--- config.mk ---
export PLATFORM = asap7
export DESIGN_NAME = regfile_dump_ctrl
export DESIGN_NICKNAME = d
export VERILOG_FILES = /design/src/rtl/regfile_dump_ctrl.sv
export SDC_FILE = /design/constraint.sdc
export NUM_CORES = 1
export LEC_CHECK = 0
export ABC_AREA = 1
export BUFFER_PORTS_ARGS = -buffer_cell BUFx2_ASAP7_75t_R
export CAP_MARGIN = 10
export CORE_ASPECT_RATIO = 1.25
export CORE_MARGIN = 2
export CORE_UTILIZATION = 50
export CORNER = BC
export DETAILED_ROUTE_END_ITERATION = 10
export GPL_ROUTABILITY_DRIVEN = 0
export PLACE_DENSITY = 0.75
export SYNTH_ARGS = -nofsm -noshare
export SYNTH_HDL_FRONTEND = slang
export SYNTH_SLANG_ARGS = --single-unit
--- constraint.sdc ---
# times in ps, capacitances in fF
create_clock -name clk -period 540 [get_ports clk]
set_input_delay 27 -clock clk [delete_from_list [all_inputs] [get_ports clk]]
set_output_delay 27 -clock clk [all_outputs]
set_load 2 [all_outputs]
--- src/rtl/regfile_dump_ctrl.sv ---
`default_nettype none
// ============================================================================
// Module   : regfile_dump_ctrl
// Brief    : Halts the pipeline, borrows the rs read port and streams all
//            general-purpose registers MSB-first as bytes to the debug UART.
// Revision : 1.0 - initial release
// ============================================================================
module regfile_dump_ctrl #(
    parameter int NB_DATA = 32,
    parameter int NB_ADDR = 5,
    parameter int N_REGS  = 32
) (
    input  logic               clk,
    input  logic               i_reset,
    input  logic               i_dump_req,
    input  logic               i_halted,
    output logic               o_halt_req,
    output logic               o_busy,
    output logic               o_done,
    input  logic [NB_ADDR-1:0] i_dec_addr_rs,
    output logic [NB_ADDR-1:0] o_rf_addr_rs,
    input  logic [NB_DATA-1:0] i_rf_data_rs,
    output logic [7:0]         o_byte,
    output logic               o_byte_valid,
    input  logic               i_byte_ready
);

    typedef enum logic [2:0] {
        ST_IDLE  = 3'd0,
        ST_HALT  = 3'd1,
        ST_LATCH = 3'd2,
        ST_SEND  = 3'd3,
        ST_DONE  = 3'd4
    } state_t;

    localparam logic [NB_ADDR-1:0] c_last_idx = NB_ADDR'(N_REGS - 1);

    state_t             r_state;
    logic [NB_ADDR-1:0] r_reg_idx;
    logic [1:0]         r_byte_cnt;
    logic [NB_DATA-1:0] r_word;

    state_t             w_state_nxt;
    logic [NB_ADDR-1:0] w_reg_idx_nxt;
    logic [1:0]         w_byte_cnt_nxt;
    logic [NB_DATA-1:0] w_word_nxt;
    logic [NB_DATA-1:0] w_word_shift;

    always_ff @(posedge clk) begin
        if (i_reset) begin
            r_state    <= ST_IDLE;
            r_reg_idx  <= '0;
            r_byte_cnt <= '0;
            r_word     <= '0;
        end else begin
            r_state    <= w_state_nxt;
            r_reg_idx  <= w_reg_idx_nxt;
            r_byte_cnt <= w_byte_cnt_nxt;
            r_word     <= w_word_nxt;
        end
    end

    // Current byte sits in the top 8 bits after shifting out already-sent bytes
    assign w_word_shift = r_word << {r_byte_cnt, 3'b000};

    always_comb begin
        w_state_nxt    = r_state;
        w_reg_idx_nxt  = r_reg_idx;
        w_byte_cnt_nxt = r_byte_cnt;
        w_word_nxt     = r_word;
        o_halt_req     = 1'b0;
        o_busy         = 1'b1;
        o_done         = 1'b0;
        o_byte         = 8'h00;
        o_byte_valid   = 1'b0;
        o_rf_addr_rs   = i_dec_addr_rs;

        case (r_state)
            ST_IDLE: begin
                o_busy = 1'b0;
                if (i_dump_req) begin
                    w_state_nxt    = ST_HALT;
                    w_reg_idx_nxt  = '0;
                    w_byte_cnt_nxt = '0;
                end
            end

            ST_HALT: begin
                o_halt_req = 1'b1;
                if (i_halted) begin
                    w_state_nxt = ST_LATCH;
                end
            end

            ST_LATCH: begin
                o_halt_req     = 1'b1;
                o_rf_addr_rs   = r_reg_idx;
                w_byte_cnt_nxt = '0;
                if (!i_halted) begin
                    w_state_nxt = ST_HALT;
                end else begin
                    w_word_nxt  = i_rf_data_rs;
                    w_state_nxt = ST_SEND;
                end
            end

            ST_SEND: begin
                o_halt_req = 1'b1;
                o_byte     = w_word_shift[NB_DATA-1 -: 8];
                // Losing the halt withdraws the byte and restarts this register
                if (!i_halted) begin
                    w_state_nxt    = ST_HALT;
                    w_byte_cnt_nxt = '0;
                end else begin
                    o_byte_valid = 1'b1;
                    if (i_byte_ready) begin
                        if (r_byte_cnt != 2'd3) begin
                            w_byte_cnt_nxt = r_byte_cnt + 2'd1;
                        end else if (r_reg_idx == c_last_idx) begin
                            w_state_nxt = ST_DONE;
                        end else begin
                            w_reg_idx_nxt = r_reg_idx + 1'b1;
                            w_state_nxt   = ST_LATCH;
                        end
                    end
                end
            end

            ST_DONE: begin
                o_done      = 1'b1;
                w_state_nxt = ST_IDLE;
            end

            default: begin
                w_state_nxt = ST_IDLE;
            end
        endcase
    end

endmodule
`default_nettype wire

Word level (Yosys, flattened, before mapping)
Index checks and enable logic that the tools add are counted.
{"block": "word_totals", "ff_bits": 42, "in_bits": 42, "out_inout_bits": 17, "wordCells": 56}
{"block": "op_classes", "n_addsub": 2, "n_eq_ne": 15, "shift": 1, "muxes": 26, "n_reduce_logical": 8}
{"cell": "<< shifter 32 x 5 -> 32 bit", "n": 1}
{"cell": "two-way mux 5 bit", "n": 6}
{"cell": "two-way mux 3 bit", "n": 6}
{"cell": "!= test 2 bit (second input constant)", "n": 7}
{"cell": "one-hot mux 3 bit (4 select lines)", "n": 1}
{"cell": "two-way mux 2 bit", "n": 5}
{"cell": "one-hot mux 5 bit (2 select lines)", "n": 1}
{"cell": "!= test 3 bit (second input constant)", "n": 3}
{"cell": "two-way mux 8 bit", "n": 1}
{"cell": "AND reduction 4 bit", "n": 2}
{"cell": "== test 3 x 2 -> 1 bit (second input constant)", "n": 2}
{"cell": "one-hot mux 2 bit (3 select lines)", "n": 1}
{"cell": "AND reduction 6 bit", "n": 1}
{"cell": "adder 5 x 1 -> 5 bit (second input constant)", "n": 1}
{"cell": "== test 5 bit (second input constant)", "n": 1}
{"cell": "two-way mux 1 bit", "n": 5}
{"cell": "== test 3 x 1 -> 1 bit (second input constant)", "n": 1}
{"cell": "== test 3 bit (second input constant)", "n": 1}
{"cell": "zero test 3 bit", "n": 1}
{"cell": "nonzero test 3 bit", "n": 1}
{"cell": "OR reduction 3 bit", "n": 1}
{"cell": "adder 2 x 1 -> 2 bit (second input constant)", "n": 1}
{"cell": "AND reduction 2 bit", "n": 1}
{"cell": "nonzero test 2 bit", "n": 1}

Longest topological paths before layout
Gate-level depths: netlist of the first run.
{"block": "logic_depth", "depth_word": 6, "mapped_depth": 9, "mapped_depth_nobuf": 8}

Worst setup path after synthesis of the first run
No wires, ideal clock.
{"block": "synth_timing", "kind": "register to register", "from": "register r_state[0]", "to": "register r_word[10]", "setup_time_ps": 15.0, "t_arrival_ps": 164.2, "required_time_ps": 525.0, "slack_ps": 360.7, "path_stages_with_launch": 9, "path_buffers": 2, "period_less_slack_ps": 179.3, "cell_sequence": "DFFHQNx1 AND2x4 NAND2x2 NOR2x2 BUFx12f BUFx12f NOR2x1 AO21x1 AND2x2"}
{"block": "synth_via", "elab_chain_len": 2}
{"element": "from (decl)", "line": "38", "rtl": "state_t r_state;"}
{"element": "from (signal assigned)", "line": "56", "rtl": "r_state <= w_state_nxt;"}
{"element": "== test 3 x 2 -> 1 bit", "line": "78", "rtl": "case (r_state)"}
{"element": "AND reduction 2 bit (no line)"}
{"element": "to (signal assigned)", "line": "59", "rtl": "r_word <= w_word_nxt;"}
{"element": "to (decl)", "line": "41", "rtl": "logic [NB_DATA-1:0] r_word;"}
Every way passes these cells.
A chain may end at the register's enable or synchronous reset.

Worst setup path after layout of the first run
{"block": "layout_timing", "from": "register r_byte_cnt[0]", "to": "output port o_byte[4]"}
{"block": "layout_via", "elab_chain_len": 2}
{"element": "from (decl)", "line": "40", "rtl": "logic [1:0] r_byte_cnt;"}
{"element": "from (signal assigned)", "line": "58", "rtl": "r_byte_cnt <= w_byte_cnt_nxt;"}
{"element": "<< shifter 32 x 5 -> 32 bit", "line": "64", "rtl": "assign w_word_shift = r_word << {r_byte_cnt, 3'b000};"}
{"element": "two-way mux 8 bit", "line": "78"}
{"element": "to (decl)", "line": "23", "rtl": "output logic [7:0] o_byte,"}
Every way passes these cells.

==> summary.md, run 1 <==
| Metric | Value |
|---|---|
| Routed via count | `2578` |
| FP Rows | `35` |
| Area of the die | `160 sq um` |
| DP Cell Count | `411` |
| Minimum clock period | `299 ps` |
| Final Hold Viols | `0` |
| Routed WL | `705 um` |
| Gr usage total | `0.0540` |
| CTS Buf Count | `5` |
| Fin Clk Skew | `4.16 ps` |
| Mapped Cells | `301` |
| RSZ-0062 raised after global routing | `false` |
| Leak Pwr | `25.7 nW` |
| Non-Filler Instances | `418` |
| PD cells | `5740 nW/um^2` |
| Clock slew at the register clock pins of the worst setup and hold paths | `28 ps` |
| ANT cells | `0` |
| CP max-delay cell | `DFFHQNx1` |
| # DRC | `0` |
| Pre-Repair DR Iteration Count | `3` |
| Vias in the first global route | `2423` |
| Asr flop ratio synth | `0` |
| Total global routing overflow | `0` |
| CP arrival | `272 ps` |
| CTS tree | `built` |
| Final Total Pwr | `241 uW` |
| Capturing element type of the critical path | `output pin` |
| CTS Buffer Depth | `2` |
| Critical path type | `flip-flop to output pin` |
| Fill cells | `457` |
| Yosys top cell area share | `0.328` |
| CTS resizes | `0` |
| Largest stage delay on the critical path | `85 ps` |
| #FFs+latches synth | `42` |
| Top_reg_cell synth | `DFFHQNx1` |
| Sink Count | `42` |
| Crit Reg-Reg Startpoint | `r_state[1]` |
| Global-route wire length before repair | `1130 um` |
| Io pins | `59` |
| Hold Crit Start | `i_reset` |
| Core Area | `72.5 sq um` |
| Number of synthesis warnings | `1` |
| Synth area leaders | `DFFHQNx1, AO21x1, NOR2x1` |
| DR vias/cell | `6.17` |
| WP data required | `513 ps` |
| Pins Over Slew Limit | `0` |
| Hold/Removal Path Class | `primary input to flip-flop` |
| Worst-Margin Slew | `215 ps` |
| Max FO, Critical Path | `19` |
| Outcome | `finished clean` |
| Die width | `11.7 um` |
| Most common cell in the netlist | `AO21x1` |
| Synth-to-layout area growth | `12.6%` |
| Setup TNS | `0 ps` |
| DRT iter0 DRCs | `95` |
| Avg Inst Size Synth | `0.124 sq um` |
| Critical Path Source | `r_byte_cnt[0]` |
| Largest net degree at the start of global routing | `66` |
| Tcrit/Tclk final | `0.555` |
| Nets@finish | `390` |
| Routed WL per cell | `1.69 um` |
| Syn nets | `343` |
| Cell Chain, Critical Path | `INVx1, AO21x1, AO21x1, AOI21x1, BUFx2` |
| H-tree depth | `2` |
| Worst VDD drop | `1.49 mV` |
| Die Y | `13.7 um` |
| Port buffer count | `58` |
| Antenna-violating nets left | `0` |
| Share of cells above drive strength 1 | `0.330` |
| CTS Hold Bufs | `0` |
| Sequential area share after synthesis | `0.328` |
| Post-synth cell types | `26` |
| Worst setup SP type | `flip-flop` |
| Initial Util | `0.516` |
| Max_cap viols | `0` |
| Synth area leader | `DFFHQNx1` |
| Mapped cell area | `37.4 sq um` |
| Post-CTS Setup Repair Bufs | `0` |
| Dpl hpwl | `534 um` |
| Root Driver | `BUFx2` |
| Later-pin clock latency in the skew report | `40 ps` |
| Synth cell count leaders | `AO21x1, NOR2x1, DFFHQNx1` |
| Setup violators final | `0` |
| Slew margin rel. | `0.329` |
| CP most frequent cell | `AO21x1` |
| FMAX | `3340 MHz` |
==> cell families after synthesis <==
logic type,count (synthesis),synth area share
simple gates,117,0.312
buf+inv,35,0.0800
compound gates,106,0.276
flops,42,0.328
xor+xnor,1,0.00429
==> power by group <==
part / internal [mW] / leakage (nW) / switching [mW]
Combinational: 0.0242 / 18.5 / 0.0338
Sequential: 0.123 / 6.91 / 0.00436
Clock: 0.0181 / 0.353 / 0.0380
Total: 0.165 / 25.7 / 0.0761
==> final timing paths <==
check	to	slack [ps]	depth (start not counted)
max	o_byte[4]	241	5
min	r_state[1]	3	2
max reg2reg	r_state[1]	268	7
min reg2reg	r_reg_idx[1]	56	3
==> registers in the layout, summed over array words and instances, names as in the netlist <==
name / cells
r_byte_cnt: 2
r_reg_idx: 5
r_word: 32
r_state: 3
==> final cells by class <==
type,count,area (sq um),share of cell area
Timing Repair Buffer,58,4.23,0.100
Clock buffer,6,0.481,0.0114
Tap cell,70,2.04,0.0485
Clock inverter,1,0.0729,0.00173
Sequential cell,42,12.2,0.291
Multi-Input combinational cell,224,22.1,0.526
Inverter,17,0.860,0.0204
==> worst max-delay path: cells and delay by family, from the launching register on <==
family	cells	cell delay (ps)
buffers and inverters	2	86
DFF	1	85
AOI/OAI and AO/OA	3	58
==> metal layers <==
metal	up-vias	GRT usage	wire length, um
M1	1082	-	-
M2	1358	0.114	277
M3	105	0.106	336
M4	33	0.0237	54
M5	0	0.0197	37
M6	0	0	0
M7	-	0	0
==> placed cells by master (no fill, tap or decap), drive strengths merged <==
cell type,n
NOR2,52
AND2,35
NOR3,2
BUF,64
NAND2,14
AND3,4
OA21,2
AO21,70
OAI21,11
DFFHQN,42
AOI22,1
XNOR2,1
AOI21,22
NAND3,10
INV,18
==> stage by stage <==
stage	setup WS, ps	area (sq um)	hold WS (ps)	utilization
2_1_floorplan	361	37.4	43.6	-
3_5_place_dp	274	41.5	47.9	0.573
5_1_grt	226	42.1	2.93	0.581
6_report	241	42.1	3.24	0.581
3_3_place_gp	280	41.5	48.5	0.573
4_1_cts	240	42.1	3.31	0.581
No activity file was read; power rests on OpenSTA's default activity.
==> run 2, diff against run 1 <==
ABC_AREA = 0   (was 1)
PLACE_DENSITY = 0.76   (was 0.75)
clock period = 310 ps   (was 540 ps; I/O delays follow)
==> run 2 against run 1 <==
Effect of this change: non-clock buffer count increased by 38; power increased by 130%; worst hold slack improved by 0.37 ps; routed wire length increased by 0.57%; cell count decreased by 0.48%; largest power group unchanged; utilization increased by 6.3 points; combinational power increased to 2.7 times the previous value; flip-flop and latch count unchanged; critical path depth unchanged; clock-buffer cell count increased by 1; register-to-register slack got worse by 210 ps; critical path type unchanged; setup slack got worse by 180 ps.
==> summary.md, run 2 <==
| Metric | Value |
|---|---|
| Outcome | `finished clean` |
| Commonest non-fill, non-tap cell in the layout | `BUFx2` |
| Slew margin rel. | `0.417` |
| Setup slack after layout | `62.6 ps` |
| Clock slew at the register clock pins of the worst setup and hold paths | `31 ps` |
| Synth area leaders | `DFFHQNx1, OA211x2, NAND2x1` |
| Internal power | `391 uW` |
| Dpl hpwl | `537 um` |
| Non-Filler Instances | `416` |
| Root Driver | `BUFx2` |
| Minimum clock period | `247 ps` |
| Asr flop ratio synth | `0` |
| Final Total Pwr | `554 uW` |
| Max FO, Critical Path | `12` |
| Worst VDD drop | `3.85 mV` |
| Pre-Repair DR Iteration Count | `4` |
| Top_reg_cell synth | `DFFHQNx1` |
| Mapped cell area | `33.1 sq um` |
| Synth-to-layout area growth | `24.4%` |
| Hold Path Cell Cnt | `3` |
| Max_cap viols | `0` |
| CTS resizes | `0` |
| Final Hold Viols | `0` |
| Antenna-violating nets left | `0` |
| FP Rows | `33` |
| Reg2Reg Setup Slack | `63 ps` |
| Avg Inst Size Synth | `0.123 sq um` |
| CTS Buffer Depth | `2` |
| Setup TNS | `0 ps` |
| Initial Util | `0.517` |
| Placement Setup Slack | `69.1 ps` |
| Comb pwr share | `0.285` |
| H-tree depth | `2` |
| Vias in the first global route | `2537` |
| Mapped Cells | `269` |
| Core Area | `64.0 sq um` |
| Most common cell in the netlist | `NAND2x1` |
| Routed M3 length | `340 um` |
| Post-CTS Setup Repair Bufs | `0` |
| WP data required | `295 ps` |
| Fill cells | `371` |
| Setup violators final | `0` |
| WL M2 | `258 um` |
| Share of cells above drive strength 1 | `0.517` |
| PD cells | `13500 nW/um^2` |
| Global-route wire length before repair | `1140 um` |
| Biggest register | `r_word` |
| CP arrival | `232 ps` |
| DP Cell Count | `374` |
| Routed WL | `709 um` |
| CTS Hold Bufs | `34` |
| Hold/Removal Path Class | `primary input to flip-flop` |
| Worst-Margin Slew | `187 ps` |
| Die width | `11.3 um` |
| Seq pwr share | `0.469` |
| Gr usage total | `0.0595` |
| Number of synthesis warnings | `1` |
| Synth area leader | `DFFHQNx1` |
| Util after Layout | `0.643` |
| Clock network power share | `0.247` |
| Io pins | `59` |
| Nets@finish | `391` |
| CTS Buf Count | `5` |
| DR vias/cell | `6.27` |
| Worst R2R Path Depth | `6` |
| DRT iter0 DRCs | `121` |
| ANT cells | `0` |
| Top Registers | `r_word x32, r_reg_idx x5, r_state x3` |
| Critical path type | `flip-flop to output pin` |
| Syn nets | `311` |
| Leading cell types in the layout, fill and taps excluded | `BUFx2, NAND2x1, OA211x2` |
| M4 wire length | `64 um` |
| Port buffer count | `58` |
| #FFs+latches synth | `42` |
| Hold Crit Start | `i_rf_data_rs[3]` |
| CTS tree | `built` |
| Sink Count | `42` |
| FF-to-FF End | `r_word[25]` |
| Largest register FFs | `32` |
| Routed WL per cell | `1.70 um` |
| Sequential area share after synthesis | `0.370` |
| Fin Clk Skew | `4.57 ps` |
| # DRC | `0` |
| Area of the die | `148 sq um` |
| Largest net degree at the start of global routing | `43` |
| Later-pin clock latency in the skew report | `41 ps` |
| Capturing element type of the critical path | `output pin` |
| Sw frac | `0.294` |
| Total global routing overflow | `0` |
| Routed via count | `2610` |
| Die Y | `13.1 um` |
| Post-synth cell types | `25` |
| Yosys top cell area share | `0.370` |
| Tcrit/Tclk final | `0.798` |
| Hold endpoint | `r_word[3]` |
| Switching power | `163 uW` |
| Worst setup SP type | `flip-flop` |
| Pins Over Slew Limit | `0` |
| Leak Pwr | `25.5 nW` |
| RSZ-0062 raised after global routing | `false` |
| Synth cell count leaders | `NAND2x1, OA211x2, DFFHQNx1` |
| Crit Reg-Reg Startpoint | `r_state[0]` |
| FMAX | `4040 MHz` |
==> run 2: cell types whose count changed in the layout (fill, tap and decap cells not counted), sizes merged, moves of 32 or more <==
cell,change
OA211,+53
NAND2,+40
AO21,-64
AND2,-32
NOR2,-41
BUF,+39
==> run 2: area by class of cell <==
| class | instances | area (sq um) | area share |
|---|---|---|---|
| Clock buffer | 7 | 0.831 | 0.0202 |
| Clock inverter | 1 | 0.0729 | 0.00177 |
| Inverter | 30 | 1.31 | 0.0319 |
| Multi-Input combinational cell | 174 | 17.6 | 0.428 |
| Sequential cell | 42 | 12.2 | 0.298 |
| Tap cell | 66 | 1.92 | 0.0468 |
| Timing Repair Buffer | 96 | 7.17 | 0.174 |
==> run 2: critical path: stages, from the launching register on <==
cell and delay, ps:
DFFHQNx1 63, INVx1 24, AND3x1 50, NAND2x1 16
INVx1 17, BUFx2 19
==> run 2: metal layers <==
| layer | vias up | share of wire | track usage |
|---|---|---|---|
| M1 | 1082 | - | - |
| M2 | 1360 | 0.36 | 0.114 |
| M3 | 130 | 0.48 | 0.124 |
| M4 | 36 | 0.090 | 0.0284 |
| M5 | 2 | 0.065 | 0.0238 |
| M6 | 0 | 0 | 0 |
| M7 | - | 0 | 0 |
==> run 2: cells by family after synthesis <==
group           Yosys count  synth area share
compound gates           82             0.282
buf+inv                  53            0.0978
flops                    42             0.370
simple gates             92             0.250
==> run 2: worst max path at each step <==
stage | slack (ps) | end | startpoint | cells past startpoint
after floorplan | 122 | r_reg_idx[4] | r_byte_cnt[1] | 6
after global placement | 72 | r_word[30] | r_state[2] | 6
after detailed placement | 69 | r_word[30] | r_state[2] | 6
after CTS | 65 | o_byte_valid | r_state[1] | 5
after global routing | 56 | o_byte_valid | r_state[1] | 5
final | 63 | o_byte_valid | r_state[1] | 5
==> run 2: metrics by stage <==
| stage | cell area (sq um) | hold slack (ps) |
|---|---|---|
| after floorplan | 33.1 | 10.2 |
| after global placement | 37.8 | 26.1 |
| after detailed placement | 37.8 | 26.2 |
| after CTS | 41.2 | 3.52 |
| after global routing | 41.2 | 1.73 |
| final | 41.2 | 3.60 |
==> run 2: power groups by stage <==
| stage | Clock [mW] | Sequential (mW) | Combinational (mW) |
|---|---|---|---|
| floorplan | 0 | 0.260 | 0.129 |
| global placement | 0 | 0.268 | 0.147 |
| detailed placement | 0 | 0.268 | 0.148 |
| CTS | 0.138 | 0.259 | 0.158 |
| global route | 0.143 | 0.261 | 0.166 |
| finish | 0.137 | 0.259 | 0.158 |
==> run 3, diff against run 2 <==
ABC_AREA = 1   (was 0)
PLACE_DENSITY = 0.75   (was 0.76)
clock period = 260 ps   (was 310 ps; I/O delays follow)
==> run 3 against run 2 <==
Effect of this change: routed wire length up 4.9%; power rose by 2.3%; via count rose by 3.1%; critical endpoint is now o_byte[1].
==> summary.md, run 3 (synthesis results as in run 1) <==
| Metric | Value |
|---|---|
| Outcome | `finished clean` |
| Tcrit/Tclk final | `0.907` |
| H-tree depth | `2` |
| CP most frequent cell | `AO21x1` |
| CTS Buf Count | `5` |
| Nets@finish | `428` |
| FP Rows | `35` |
| Largest net degree at the start of global routing | `66` |
| Post-CTS Setup Repair Bufs | `0` |
| Routed WL | `744 um` |
| Synth-to-layout area growth | `21.3%` |
| Port buffer count | `58` |
| Worst Path Buf+Inv | `2` |
| Max FO, Critical Path | `11` |
| Largest register FFs | `32` |
| CTS Buffer Depth | `2` |
| Capturing element type of the critical path | `output pin` |
| Largest stage delay on the critical path | `70 ps` |
| Fill cells | `406` |
| Fin Clk Skew | `3.39 ps` |
| CTS tree | `built` |
| Initial Util | `0.516` |
| RSZ-0062 raised after global routing | `false` |
| Routed WL per cell | `1.63 um` |
| Top Registers | `r_word x32, r_reg_idx x5, r_state x3` |
| Worst VDD drop | `4.04 mV` |
| Share of cells above drive strength 1 | `0.401` |
| Slew margin rel. | `0.671` |
| Top Family by Delay on Critical Path | `flip-flops` |
| Sink Count | `42` |
| Util after Layout | `0.626` |
| Worst setup SP type | `flip-flop` |
| DRT iter0 DRCs | `46` |
| Hold/Removal Path Class | `primary input to flip-flop` |
| Global-route wire length before repair | `1220 um` |
| Leading cell types in the layout, fill and taps excluded | `BUFx2, AO21x1, NOR2x1` |
| Die Y | `13.7 um` |
| Final Hold Viols | `0` |
| Top sig layer | `M5` |
| Routed via count | `2691` |
| Total global routing overflow | `0` |
| Die width | `11.7 um` |
| PD cells | `12500 nW/um^2` |
| Area of the die | `160 sq um` |
| Pins Over Slew Limit | `0` |
| Leak Pwr | `28.1 nW` |
| FMAX | `4240 MHz` |
| Setup violators final | `0` |
| Core Area | `72.5 sq um` |
| Setup TNS | `0 ps` |
| Dpl hpwl | `551 um` |
| Antenna-violating nets left | `0` |
| Root Driver | `BUFx2` |
| Io pins | `59` |
| Later-pin clock latency in the skew report | `40 ps` |
| Placement Setup Slack | `44.9 ps` |
| Worst-Margin Slew | `105 ps` |
| M4 wire length | `59 um` |
| Max_cap viols | `0` |
| Setup slack after layout | `24.1 ps` |
| Cell Chain, Critical Path | `INVx1, AO21x1, AO21x1, AOI21x1, BUFx2` |
| ANT cells | `0` |
| Gr usage total | `0.0581` |
| CP max-delay cell | `DFFHQNx1` |
| Commonest non-fill, non-tap cell in the layout | `BUFx2` |
| Pre-Repair DR Iteration Count | `3` |
| Final Total Pwr | `566 uW` |
| # DRC | `0` |
| Vias in the first global route | `2707` |
| Routed M3 length | `360 um` |
| Biggest register | `r_word` |
| Clock slew at the register clock pins of the worst setup and hold paths | `30 ps` |
| WP data required | `247 ps` |
| CP arrival | `223 ps` |
| DR vias/cell | `5.89` |
| WL M2 | `283 um` |
| Minimum clock period | `236 ps` |
| Critical path type | `flip-flop to output pin` |
-- run 3: cell count changes in the layout (fill, tap and decap cells not counted), moves of 7 or more --
cell,previous run,this run
NOR2x1,11,48
AND2x2,3,34
NAND3x1,0,9
OA21x2,14,2
AO21x1,6,70
NAND2x1,54,12
INVx1,30,12
OA211x2,53,0
OAI21x1,4,11
AOI21x1,1,22
-- run 3: path summary, 6_finish.rpt --
kind	endpoint	depth (start not counted)	slack, ps	from
min reg2reg	r_reg_idx[1]	3	56	r_reg_idx[1]
min	r_state[0]	5	2	i_dump_req
max reg2reg	r_word[28]	7	36	r_state[0]
max	o_byte[1]	5	24	r_byte_cnt[1]
-- run 3: per-layer routing --
layer	GRT usage	up-vias
M7	0	-
M5	0.0200	0
M1	-	1159
M4	0.0270	30
M2	0.115	1392
M6	0	0
M3	0.121	110
-- run 3: power by group --
part | total [mW] | switching (mW) | internal (mW)
combinational | 0.134 | 0.0740 | 0.0596
clock | 0.168 | 0.0841 | 0.0844
sequential | 0.264 | 0.00890 | 0.255
-- run 3: area by class of cell --
class	count	area, sq um	area share
multi-input cells	224	22.1	0.488
repair buffers	96	7.10	0.157
inverters	17	0.875	0.0193
clock buffers	7	0.875	0.0193
well taps	70	2.04	0.0450
clock inverters	1	0.0729	0.00161
flip-flops and latches	42	12.2	0.270
-- run 3: per-stage QoR --
| step | area, sq um | instances | hold WS [ps] |
|---|---|---|---|
| finish | 45.4 | 457 | 1.53 |
| global route | 45.4 | 457 | 0.00545 |
| CTS | 45.3 | 457 | 0.0636 |
| detailed placement | 41.8 | 414 | 34.2 |
| global placement | 41.8 | 414 | 33.9 |
| floorplan | 37.4 | 301 | 29.6 |
-- run 3: worst reg2reg max path, stage delays in order, from the launching register on --
cell and delay (ps):
DFFHQNx1 59, AND2x4 28, NAND2x2 23, NOR2x2 12, BUFx6f 25, NOR2x1 41, AO21x1 14, AND2x2 14
-- run 3: what timing repair did --
action / 4_1_cts / 5_1_grt
hold buffers: 35 / 0
resized for setup: 0 / 1
endpoints found under the hold margin: 40 / 0
setup endpoints to repair: 0 / 8
